## config.mk

```make
export PLATFORM = ihp-sg13g2
export DESIGN_NAME = uart_tx_arbiter
export DESIGN_NICKNAME = d
export VERILOG_FILES = /design/src/rtl/uart_tx_arbiter.sv
export SDC_FILE = /design/constraint.sdc
export NUM_CORES = 1
export LEC_CHECK = 0
export BUFFER_PORTS_ARGS = -buffer_cell sg13g2_buf_2
export CAP_MARGIN = 20
export CORE_ASPECT_RATIO = 0.8
export CORE_UTILIZATION = 40
export DETAILED_ROUTE_END_ITERATION = 12
export PLACE_DENSITY = 0.69
export SETUP_SLACK_MARGIN = 0.5
export SLEW_MARGIN = 40
export SYNTH_ARGS = -nofsm -noshare
export SYNTH_HDL_FRONTEND = slang
export SYNTH_SLANG_ARGS = --single-unit
```

## constraint.sdc

```tcl
create_clock -name clk -period 1.9 [get_ports clk]
set_input_delay 0.095 -clock clk [delete_from_list [all_inputs] [get_ports clk]]
set_output_delay 0.095 -clock clk [all_outputs]
set_load 0.01 [all_outputs]
```

## src/rtl/uart_tx_arbiter.sv

```systemverilog
// Round-robin arbiter multiplexing NUM_REQ packet sources onto one UART transmitter; grant is held per packet.
// Latency: grant one cycle after req_valid; tx_start one cycle after a byte is accepted.
// Backpressure: req_ready only for the owner, only in SEND with tx_ready high; one byte per transmitter busy/idle cycle.
module uart_tx_arbiter #(
  parameter int NUM_REQ     = 4,
  parameter int DATA_WIDTH  = 8,
  parameter int ACK_TIMEOUT = 64
) (
  input  logic                          clk,
  input  logic                          rst,
  input  logic [NUM_REQ-1:0]            req_valid,
  input  logic [NUM_REQ*DATA_WIDTH-1:0] req_data,
  input  logic [NUM_REQ-1:0]            req_last,
  output logic [NUM_REQ-1:0]            req_ready,
  input  logic                          tx_ready,
  output logic                          tx_start,
  output logic [DATA_WIDTH-1:0]         tx_byte,
  output logic                          busy,
  output logic [$clog2(NUM_REQ)-1:0]    grant_id,
  output logic                          err_timeout
);

  localparam int GW = $clog2(NUM_REQ);
  localparam int CW = $clog2(ACK_TIMEOUT + 1);

  typedef enum logic [1:0] {
    IDLE      = 2'd0,
    SEND      = 2'd1,
    WAIT_LOW  = 2'd2,
    WAIT_HIGH = 2'd3
  } state_t;

  state_t                  state, state_d;
  logic [GW-1:0]           rr_ptr, rr_ptr_d;
  logic [GW-1:0]           grant_d;
  logic                    busy_d;
  logic                    tx_start_d;
  logic [DATA_WIDTH-1:0]   tx_byte_d;
  logic                    last_q, last_d;
  logic [CW-1:0]           cnt, cnt_d;
  logic                    err_d;

  logic                    found;
  logic [GW-1:0]           pick;
  logic [GW-1:0]           cand;
  logic                    accept;
  logic                    byte_done;
  logic [DATA_WIDTH-1:0]   slice [NUM_REQ];

  // Unpack the flat data bus into one byte per requester.
  for (genvar g = 0; g < NUM_REQ; g++) begin : g_slice
    assign slice[g] = req_data[g*DATA_WIDTH +: DATA_WIDTH];
  end

  // Round-robin search: first valid requester after rr_ptr, wrapping modulo NUM_REQ.
  always_comb begin
    found = 1'b0;
    pick  = '0;
    cand  = '0;
    for (int i = 1; i <= NUM_REQ; i++) begin
      cand = GW'((int'(rr_ptr) + i) % NUM_REQ);
      if (!found && req_valid[cand]) begin
        found = 1'b1;
        pick  = cand;
      end
    end
  end

  // Only the current owner can be accepted, and only while the transmitter is idle in SEND.
  always_comb begin
    req_ready = '0;
    if (state == SEND) begin
      req_ready[grant_id] = req_valid[grant_id] & tx_ready;
    end
  end

  assign accept = (state == SEND) && req_valid[grant_id] && tx_ready;

  // Next-state and next-output logic; a timed-out start is handled like a completed byte.
  always_comb begin
    state_d    = state;
    rr_ptr_d   = rr_ptr;
    grant_d    = grant_id;
    busy_d     = busy;
    tx_start_d = 1'b0;
    tx_byte_d  = tx_byte;
    last_d     = last_q;
    cnt_d      = cnt;
    err_d      = err_timeout;
    byte_done  = 1'b0;

    case (state)
      IDLE: begin
        if (found) begin
          grant_d = pick;
          busy_d  = 1'b1;
          state_d = SEND;
        end
      end

      SEND: begin
        // A stalled owner keeps the grant indefinitely; no timeout applies here.
        if (accept) begin
          tx_byte_d  = slice[grant_id];
          last_d     = req_last[grant_id];
          tx_start_d = 1'b1;
          cnt_d      = '0;
          state_d    = WAIT_LOW;
        end
      end

      WAIT_LOW: begin
        cnt_d = cnt + 1'b1;
        if (!tx_ready) begin
          state_d = WAIT_HIGH;
        end else if (cnt_d == CW'(ACK_TIMEOUT)) begin
          err_d     = 1'b1;
          byte_done = 1'b1;
        end
      end

      WAIT_HIGH: begin
        if (tx_ready) begin
          byte_done = 1'b1;
        end
      end

      default: begin
        state_d = IDLE;
      end
    endcase

    // End of a byte: release after the last one, otherwise fetch the next byte.
    if (byte_done) begin
      if (last_q) begin
        rr_ptr_d = grant_id;
        busy_d   = 1'b0;
        state_d  = IDLE;
      end else begin
        state_d  = SEND;
      end
    end
  end

  // State and output registers with synchronous reset; reset aborts any packet in flight.
  always_ff @(posedge clk) begin
    if (rst) begin
      state       <= IDLE;
      rr_ptr      <= GW'(NUM_REQ - 1);
      grant_id    <= '0;
      busy        <= 1'b0;
      tx_start    <= 1'b0;
      tx_byte     <= '0;
      last_q      <= 1'b0;
      cnt         <= '0;
      err_timeout <= 1'b0;
    end else begin
      state       <= state_d;
      rr_ptr      <= rr_ptr_d;
      grant_id    <= grant_d;
      busy        <= busy_d;
      tx_start    <= tx_start_d;
      tx_byte     <= tx_byte_d;
      last_q      <= last_d;
      cnt         <= cnt_d;
      err_timeout <= err_d;
    end
  end

endmodule

```

## ihp-sg13g2_excerpts/config.mk

```make
# Some lines of ihp-sg13g2/config.mk
# The design's config.mk overrides what is set with ?=.
export DONT_USE_CELLS += \
sg13g2_lgcp_1 \
sg13g2_sighold \
sg13g2_slgcp_1 \
sg13g2_dfrbp_2
export MIN_ROUTING_LAYER    ?= Metal2
export MAX_ROUTING_LAYER    ?= Metal5
```

## ihp-sg13g2_excerpts/tech.lef

```lef
# Some lines of ihp-sg13g2/lef/sg13g2_tech.lef
LAYER Metal1
  TYPE ROUTING ;
  DIRECTION HORIZONTAL ;
  PITCH 0.42 ;
  WIDTH 0.16 ;
END Metal1
LAYER Metal2
  TYPE ROUTING ;
  DIRECTION VERTICAL ;
  PITCH 0.48 ;
  WIDTH 0.20 ;
END Metal2
LAYER Metal3
  TYPE ROUTING ;
  DIRECTION HORIZONTAL ;
  PITCH 0.42 ;
  WIDTH 0.20 ;
END Metal3
LAYER Metal4
  TYPE ROUTING ;
  DIRECTION VERTICAL ;
  PITCH 0.48 ;
  WIDTH 0.20 ;
END Metal4
LAYER Metal5
  TYPE ROUTING ;
  DIRECTION HORIZONTAL ;
  PITCH 0.42 ;
  WIDTH 0.20 ;
END Metal5
# Some lines of ihp-sg13g2/lef/sg13g2_stdcell.lef
SITE CoreSite
  CLASS CORE ;
  SIZE 0.48 BY 3.78 ;
END CoreSite
```

## ihp-sg13g2_excerpts/setRC.tcl

```tcl
# Some lines of ihp-sg13g2/setRC.tcl
# Resistance in kohm and capacitance in pF, per um of wire. Final timing uses extracted values instead.
set_layer_rc -layer Metal2 -resistance 2.53519E-03 -capacitance 1.69121E-04
set_layer_rc -layer Metal3 -resistance 1.54329E-03 -capacitance 1.82832E-04
set_layer_rc -layer Metal4 -resistance 6.31424E-04 -capacitance 1.66454E-04
set_layer_rc -layer Metal5 -resistance 6.84051E-04 -capacitance 8.57431E-05
set_wire_rc -signal -resistance 2.07259E-03 -capacitance 1.73072E-04
set_wire_rc -clock -resistance 2.48603E-03 -capacitance 1.44812E-04
```

## ihp-sg13g2_excerpts/cells.lib

```liberty
/* Parts of the Liberty data used for synthesis and timing (excerpt, values as in the source). It
   holds, for a selection of cell families, the type with the most instances after synthesis. It
   also covers part of the worst setup path after synthesis. Some of that path's arcs have their
   delay table, in full. Other cells, attributes and tables are omitted. */
/* ihp-sg13g2/lib/sg13g2_stdcell_typ_1p20V_25C.lib */
library (sg13g2_stdcell_typ_1p20V_25C) {
  delay_model : table_lookup;
  capacitive_load_unit (1,pf);
  leakage_power_unit : "1pW";
  time_unit : "1ns";
  voltage_unit : "1V";
  input_threshold_pct_fall : 50;
  input_threshold_pct_rise : 50;
  nom_temperature : 25;
  nom_voltage : 1.2;
  output_threshold_pct_fall : 50;
  output_threshold_pct_rise : 50;
  slew_lower_threshold_pct_fall : 20;
  slew_lower_threshold_pct_rise : 20;
  slew_upper_threshold_pct_fall : 80;
  slew_upper_threshold_pct_rise : 80;
  operating_conditions (sg13g2_stdcell_typ_1p20V_25C) {
    process : 1;
    temperature : 25;
    voltage : 1.2;
  }
  lu_table_template (TIMING_DELAY_7x7ds1) {
    variable_1 : input_net_transition;
    variable_2 : total_output_net_capacitance;
  }
  cell (sg13g2_a21oi_1) {
    area : 9.072;
    cell_leakage_power : 114.477;
    pin (Y) {
      direction : "output";
      function : "!((A1*A2)+B1)";
    }
    pin (A1) {
      direction : "input";
      capacitance : 0.00301392;
      rise_capacitance : 0.00298592;
      fall_capacitance : 0.00304192;
    }
    pin (A2) {
      direction : "input";
      capacitance : 0.00304949;
      rise_capacitance : 0.00309582;
      fall_capacitance : 0.00300316;
    }
    pin (B1) {
      direction : "input";
      capacitance : 0.00287829;
      rise_capacitance : 0.0029488;
      fall_capacitance : 0.00280779;
    }
  }
  cell (sg13g2_buf_4) {
    area : 14.5152;
    pin (X) {
      direction : "output";
      function : "A";
      timing () {
        related_pin : "A";
        timing_sense : positive_unate;
        timing_type : combinational;
        cell_rise (TIMING_DELAY_7x7ds1) {
          index_1 ("0.0186, 0.0966, 0.174, 0.3294, 0.6408, 1.263, 2.5074");
          index_2 ("0.001, 0.0936, 0.156, 0.2592, 0.432, 0.72, 1.2");
          values ( \
            "0.0708627, 0.146472, 0.190494, 0.262318, 0.382614, 0.582578, 0.915767", \
            "0.112562, 0.189354, 0.233147, 0.305124, 0.425221, 0.625319, 0.958699", \
            "0.142069, 0.221334, 0.264958, 0.336668, 0.456993, 0.657009, 0.989728", \
            "0.186016, 0.270647, 0.313167, 0.384914, 0.504516, 0.704125, 1.03711", \
            "0.250398, 0.343617, 0.387176, 0.458528, 0.576566, 0.774763, 1.10751", \
            "0.343592, 0.452729, 0.497676, 0.567669, 0.685707, 0.882699, 1.21466", \
            "0.476174, 0.609273, 0.659483, 0.731131, 0.84833, 1.04444, 1.3752" \
          );
        }
      }
    }
    pin (A) {
      direction : "input";
      capacitance : 0.00370215;
      rise_capacitance : 0.0038592;
      fall_capacitance : 0.00354511;
    }
  }
  cell (sg13g2_dfrbpq_1) {
    area : 48.9888;
    cell_leakage_power : 510.516;
    pin (Q) {
      direction : "output";
      function : "IQ";
      timing () {
        related_pin : "CLK";
        timing_sense : non_unate;
        timing_type : rising_edge;
        cell_rise (TIMING_DELAY_7x7ds1) {
          index_1 ("0.0186, 0.0966, 0.174, 0.3294, 0.6408, 1.263, 2.5074");
          index_2 ("0.001, 0.0234, 0.039, 0.0648, 0.108, 0.18, 0.3");
          values ( \
            "0.156312, 0.221556, 0.264872, 0.336742, 0.456284, 0.655461, 0.98727", \
            "0.193883, 0.259702, 0.303134, 0.374646, 0.494267, 0.693571, 1.02603", \
            "0.219552, 0.28525, 0.328671, 0.400172, 0.519756, 0.718981, 1.05283", \
            "0.258003, 0.323679, 0.367198, 0.438686, 0.558207, 0.75734, 1.0894", \
            "0.313349, 0.378983, 0.422406, 0.494019, 0.613563, 0.812697, 1.14462", \
            "0.389671, 0.455303, 0.498808, 0.570266, 0.689911, 0.889149, 1.22102", \
            "0.492522, 0.55849, 0.601935, 0.673454, 0.793027, 0.992345, 1.32417" \
          );
        }
      }
    }
    pin (CLK) {
      direction : "input";
      capacitance : 0.00276968;
      rise_capacitance : 0.00296935;
      fall_capacitance : 0.00253673;
    }
    pin (D) {
      direction : "input";
      capacitance : 0.00141962;
      rise_capacitance : 0.00140953;
      fall_capacitance : 0.00142972;
    }
    pin (RESET_B) {
      direction : "input";
      capacitance : 0.00508666;
      rise_capacitance : 0.00509659;
      fall_capacitance : 0.00507838;
    }
    ff (IQ,IQN) {
      clear : "RESET_B'";
      clocked_on : "CLK";
      next_state : "D";
    }
  }
  cell (sg13g2_nand2b_1) {
    area : 9.072;
    cell_leakage_power : 128.618;
    pin (Y) {
      direction : "output";
      function : "!(!A_N*B)";
    }
    pin (A_N) {
      direction : "input";
      capacitance : 0.00224218;
      rise_capacitance : 0.0022721;
      fall_capacitance : 0.00221226;
    }
    pin (B) {
      direction : "input";
      capacitance : 0.00302537;
      rise_capacitance : 0.00314371;
      fall_capacitance : 0.00290704;
    }
  }
}
```

# After elaboration in Yosys (flattened, before gate mapping)
# Index checks and enable logic that the tools add are counted.
word_totals:
  ff_bits: 25
  inputBits: 43
classes:
  add_sub_neg: 5
  magnitude_cmp: 7
  n_eq_ne: 8
  muxes: 43
  bitwise_logic: 4
  n_reduce_logical: 19
op_table:
  columns: ["operator", "count"]
  rows:
  - ["1-bit two-way mux", 20]
  - ["8-bit binary-select mux with 2-bit select", 1]
  - ["2-bit two-way mux", 8]
  - ["8-bit two-way mux", 2]
  - ["2-bit by 3-bit < comparator with 1-bit output (second input constant)", 5]
  - ["7-bit case mux with 2 select lines", 1]
  - ["1-bit binary-select mux with 2-bit select", 6]
  - ["3-bit inequality test (second input constant)", 3]
  - ["2-bit AND reduction", 4]
  - ["7-bit by 1-bit adder with 7-bit output (second input constant)", 1]
  - ["7-bit equality test (second input constant)", 1]
  - ["7-bit two-way mux", 1]
  - ["1-bit logical AND", 6]
  - ["2-bit case mux with 3 select lines", 1]
  - ["2-bit by 1-bit adder with 2-bit output (second input constant)", 2]
  - ["2-bit adder (second input constant)", 2]
  - ["4-bit bitwise AND", 1]
  - ["2-bit equality test (second input constant)", 2]
  - ["4-bit two-way mux", 1]
  - ["4-bit AND reduction", 1]
  - ["4-bit nonzero test", 1]
  - ["3-bit greater-or-equal comparator (second input constant)", 1]
  - ["1-bit logical NOT", 3]
  - ["2-bit inverter with 3-bit output", 1]
  - ["other kinds (11)", 11]

# Depth between registers and ports, before layout
logic_depth:
  word_depth: 17
  ltp_mapped: 8
  mapped_depth_nobuf: 5

# Worst setup path after synthesis
# No wires, ideal clock.
synth_timing:
  kind: "reg-to-reg"
  start: "reg grant_id[0]"
  end: "reg tx_byte[1]"
  setup_time_ps: 127
  arrival_time_ps: 1000
  t_required_ps: 1773
  path_slack_ps: 773
  path_stages_with_launch: 9
  path_buffers: 3
  path_cell_list: "dfrbpq_1 > buf_8 > mux2_1 > and3_2 > o21ai_1 > buf_4 > buf_8 > nand2_2 > a21oi_2"
synth_between:
  elab_chain_cells: 5
synth_lines:
  columns: ["element", "line", "rtl"]
  rows:
  - ["start, declared", "19", "output logic [$clog2(NUM_REQ)-1:0] grant_id,"]
  - ["start signal, assigned", "160", "grant_id <= grant_d;"]
  - ["1-bit binary-select mux with 2-bit select", "77", "assign accept = (state == SEND) && req_valid[grant_id] && tx_ready;"]
  - ["1-bit two-way mux (not written as such)", "77", null]
  - ["1-bit logical AND (2 in series)", "77", null]
  - ["2-bit AND reduction (no line)", null, null]
  - ["end signal, assigned", "163", "tx_byte <= tx_byte_d;"]
  - ["end, declared", "17", "output logic [DATA_WIDTH-1:0] tx_byte,"]
# Parallel ways exist; a longest one is shown, timed or not. The select of a mux whose other input is x is not followed.
# A chain may end at the register's enable or synchronous reset.

# Worst setup path in the final report
layout_timing:
  start: "reg grant_id[0]"
  end: "out req_ready[3]"
layout_between:
  elab_chain_cells: 6
layout_lines:
  columns: ["element", "line", "rtl"]
  rows:
  - ["2-bit by 3-bit < comparator with 1-bit output (not written as such) / 2-bit by 1-bit greater-or-equal comparator with 1-bit output (equally long branches)", "73", "req_ready[grant_id] = req_valid[grant_id] & tx_ready;"]
  - ["1-bit logical AND (not written as such)", "73", null]
  - ["1-bit two-way mux (not written as such)", "73", null]
  - ["1-bit demux with 2-bit select", "73", null]
  - ["4-bit bitwise AND (no line) *", null, null]
  - ["4-bit two-way mux *", "72", "if (state == SEND) begin"]
  - ["end, declared", "14", "output logic [NUM_REQ-1:0] req_ready,"]
# Every way passes the cells marked *; elsewhere a longest branch is shown, timed or not. The select of a mux whose other input is x is not followed.

# The excerpt's cells in the synthesized netlist
synth_cell_usage:
  columns: ["cell", "count", "total_area_um2"]
  rows:
  - ["dfrbpq_1", 25, 1224.7]
  - ["a21oi_1", 18, 163.3]
  - ["nand2b_1", 14, 127.0]
  - ["buf_4", 1, 14.5]
  - ["other types (25)", 113, 1371.6]
  - ["all cells", 171, 2901.2]

# Slew, load and delay along the worst setup path after synthesis
# No wires, ideal clock.
synth_path_start:
  kind: "reg-to-reg"
  launch_clk_at_ns: 0.0000
synth_path_arcs:
  columns: ["cell", "pins", "edge_in_out", "input_slew_ns", "fanout", "output_load_pF", "cell_delay_ns", "t_out_ns"]
  rows:
  - ["dfrbpq_1", "CLK to Q", "rise to rise", 0.0000, 2, 0.0187, 0.1988, 0.1988]
  - ["buf_8", "A to X", "rise to rise", 0.0851, 8, 0.0426, 0.1046, 0.3034]
  - ["mux2_1", "S to X", "rise to fall", 0.0372, 1, 0.0025, 0.1509, 0.4544]
  - ["and3_2", "B to X", "fall to fall", 0.0333, 3, 0.0086, 0.0969, 0.5512]
  - ["o21ai_1", "A1 to Y", "fall to rise", 0.0310, 2, 0.0065, 0.1102, 0.6614]
  - ["buf_4", "A to X", "rise to rise", 0.1010, 10, 0.0292, 0.1376, 0.7991]
  - ["buf_8", "A to X", "rise to rise", 0.0487, 10, 0.0504, 0.0899, 0.8889]
  - ["nand2_2", "B to Y", "rise to fall", 0.0394, 1, 0.0060, 0.0511, 0.9400]
  - ["a21oi_2", "A2 to Y", "fall to rise", 0.0403, 1, 0.0014, 0.0599, 0.9999]
synth_capture:
  arrival_time_ns: 0.9999
  t_required_ns: 1.7734
  path_slack_ns: 0.7734

==> impl_metrics.env <==
export IMPL_critical_path_top_delay_family="buffers and inverters"
export IMPL_path_buf_inv=3
export IMPL_synth_seq_area_share=0.422
export IMPL_start_util=0.427
export IMPL_timing_final_crit_share=0.688
export IMPL_clock_skew_ns=0.00447
export IMPL_portBuffers=59
export IMPL_drive_gt1_frac=0.314
export IMPL_grt_ovfl_total=0
export IMPL_grt_pass1_wl_mm=9.50
export IMPL_metal2_length_mm=3.34
export IMPL_numCtsBuffers=5
export IMPL_worstMarginPinSlew_ns=0.270
export IMPL_placed_cell_area_um2=3570
export IMPL_status="complete, no violations"
export IMPL_relSlewSlack=0.892
export IMPL_p_int_uw=944
export IMPL_clock_sinks=25
export IMPL_drc_errors=0
export IMPL_core_um2=6790
export IMPL_cp_data_required_time_ns=1.80
export IMPL_rows=19
export IMPL_final_hold_viol_count=0
export IMPL_die_x_um=130
export IMPL_syn_area_um2=2900
export IMPL_cts_root_buf="buf_4"
export IMPL_avgRoutedWirePerCell_um=22.6
export IMPL_cp_slowest_cell="dfrbpq_2"
export IMPL_grt_max_degree=9
export IMPL_finalSetupViolations=0
export IMPL_clock_fmax_mhz=765
export IMPL_die_area_um2=14500
export IMPL_ir_drop_v=0.00344
export IMPL_synthTopCellsByArea="dfrbpq_1, mux4_1, a21oi_1"
export IMPL_synth_compound_area_frac=0.134
export IMPL_path_max_fanout=8
export IMPL_netSwitchingPower_uw=219
export IMPL_clkPwrFrac=0.188
export IMPL_dp_hpwl_mm=4.81
export IMPL_synthDistinctLibCells=29
export IMPL_final_max_slew_violation_count=0
export IMPL_grt_pass1_vias=1530
export IMPL_p_per_area_nw_per_um2=316
export IMPL_seqPwrFrac=0.642
export IMPL_htree_levels=2
export IMPL_area_growth_syn_to_layout_pct=26.8
export IMPL_cts_tree="built"
export IMPL_clock_path_buffers=2
export IMPL_combPwrFrac=0.170
export IMPL_p_leak_uw=0.208
export IMPL_crit_path_end_kind="output port"
export IMPL_maxCapViolCount=0
export IMPL_min_path_type="input port to flop"
export IMPL_drt_pass1_iter_count=3
export IMPL_first_iter_violations=34
export IMPL_synth_seq_cells=25
export IMPL_routabilityCongestion=0.549
export IMPL_synth_ff_type="dfrbpq_1"
export IMPL_via_count=1420
export IMPL_layout_nets=306
export IMPL_sw_frac_of_total=0.188
export IMPL_cp_cell_sequence="mux2_1 -> and3_2 -> o21ai_1 -> buf_2 -> inv_1 -> and3_1 -> buf_2"
export IMPL_multiInputGateArea_um2=1520
export IMPL_cp_arrival_ns=1.21
export IMPL_synthXorXnorAreaFrac=0.00500
export IMPL_design_area_um2=3680
export IMPL_seq_area_um2=1230
export IMPL_synth_cells=171
export IMPL_wl_metal3_mm=2.59
export IMPL_worstSetupStartpointType="flop"
export IMPL_ctsHoldBuffers=0
export IMPL_fin_util=0.542
export IMPL_synth_comb_area_leader="simple AND/OR/NAND/NOR gates"
export IMPL_worst_path_largest_cell_delay_ns=0.25
export IMPL_layout_commonest_cell="buf_2"
export IMPL_antenna_cells=0
export IMPL_routed_via_density=5.38
export IMPL_power_uw=1160
export IMPL_antenna_found_initial=0
export IMPL_num_io_pins=60
export IMPL_die_h_um=111
export IMPL_clk_pin_slew_ns=0.05
export IMPL_drv_fanout=0
export IMPL_avgSynthCellArea_um2=17.0
export IMPL_finalWirelength_mm=5.96
export IMPL_nWellTaps=0
export IMPL_dp_cells=255
export IMPL_synth_simple_area_share=0.240
export IMPL_topRoutingLayerUsed="Metal4"
export IMPL_track_usage=0.0582
export IMPL_critPathKind="flop to output port"
export IMPL_fin_cells=264
export IMPL_yosysTopAreaCell="dfrbpq_1"
export IMPL_path_common_cell="buf_2"
export IMPL_final_cell_mix="buf_2, tiehi, dfrbpq_1, a21oi_1, nand2b_1"
export IMPL_fin_crit_ns=1.31
export IMPL_synthMuxAreaShare=0.143
export IMPL_wl_metal4_um=28
export IMPL_fill_cells=410
export IMPL_clock_latency_ns=0.19
export IMPL_ant_nets=0
export IMPL_yosys_warnings=1
export IMPL_tns_ns=0
export IMPL_synth_top_cell_area_share=0.422
export IMPL_rsz0062_at_grt="true"
[through the flow]
stage	setup WS (ns)	hold slack [ns]
detailed placement	0.448	0.285
CTS	0.502	0.0731
global placement	0.524	0.288
floorplan	0.773	0.242
finish	0.593	0.0840
global route	0.469	0.0641
[cells by family (layout without fill, tap and decap cells)]
family,after synthesis,count (layout)
AOI/OAI and AO/OA,38,38
xor gates and xnor gates,1,1
buffers and inverters,17,86
DFF,25,25
muxes,13,13
other,1,25
and+or+nand+nor,76,76
[layout make-up]
class	count	area share
clock buffers	5	0.0197
flip-flops and latches	25	0.333
clock inverters	3	0.00444
repair buffers	70	0.169
tie cells	25	0.0493
inverters	8	0.0118
multi-input cells	128	0.412
[worst reg2reg max path: cells and delay by family, from the launching register on]
kind | cells | stage delay, ns
buffers and inverters | 2 | 0.32
DFF | 1 | 0.25
AOI/OAI and AO/OA | 2 | 0.20
muxes | 1 | 0.18
and+or+nand+nor | 2 | 0.17
[final timing paths]
path	start	end	slack (ns)	cells past startpoint
setup reg to reg	grant_id[0]$_SDFFE_PP0P_	tx_byte[0]$_SDFFE_PP0P_	0.65	7
setup / recovery	grant_id[0]$_SDFFE_PP0P_	req_ready[3]	0.59	7
hold reg to reg	tx_byte[4]$_SDFFE_PP0P_	tx_byte[4]$_SDFFE_PP0P_	0.30	2
hold / removal	rst	cnt[2]$_SDFFE_PP0P_	0.08	2
[flip-flops by register name, indices dropped and copies added, names as in the netlist]
register and flops:
cnt 7, busy 1, state 2, err_timeout 1, grant_id 2, tx_byte 8, rr_ptr 2, last_q 1
tx_start 1
[repair_timing]
item	CTS	global route
pin swaps	1	0
setup buffers	1	0
setup endpoints to repair	16	5
gates resized for setup	1	4
[power groups by stage]
stage / Clock (uW) / Sequential (uW) / Combinational [uW]
global route: 253 / 747 / 217
global placement: 0 / 755 / 194
detailed placement: 0 / 756 / 197
finish: 219 / 746 / 198
floorplan: 0 / 754 / 135
CTS: 231 / 746 / 197
[cell usage after synthesis (2+ instances only)]
master    instances
nor2b_1           6
nor4_1            5
buf_2             2
a21oi_2           6
o21ai_1          11
and3_1            3
mux2_1            4
inv_1             8
buf_8             2
a221oi_1          2
nand2b_1         14
nand2_2           7
and2_1            6
nand2_1          10
nor2_1           11
nor3_1            5
mux4_1            9
a21oi_1          18
nand3_1           5
dfrbpq_1         25
buf_1             4
[per-layer routing]
layer   track usage  vias up
Metal4            0        0
Metal1            -      794
Metal2        0.147      618
Metal3       0.0931        8
Metal5            0        -
(Power assumes the default switching activity.)
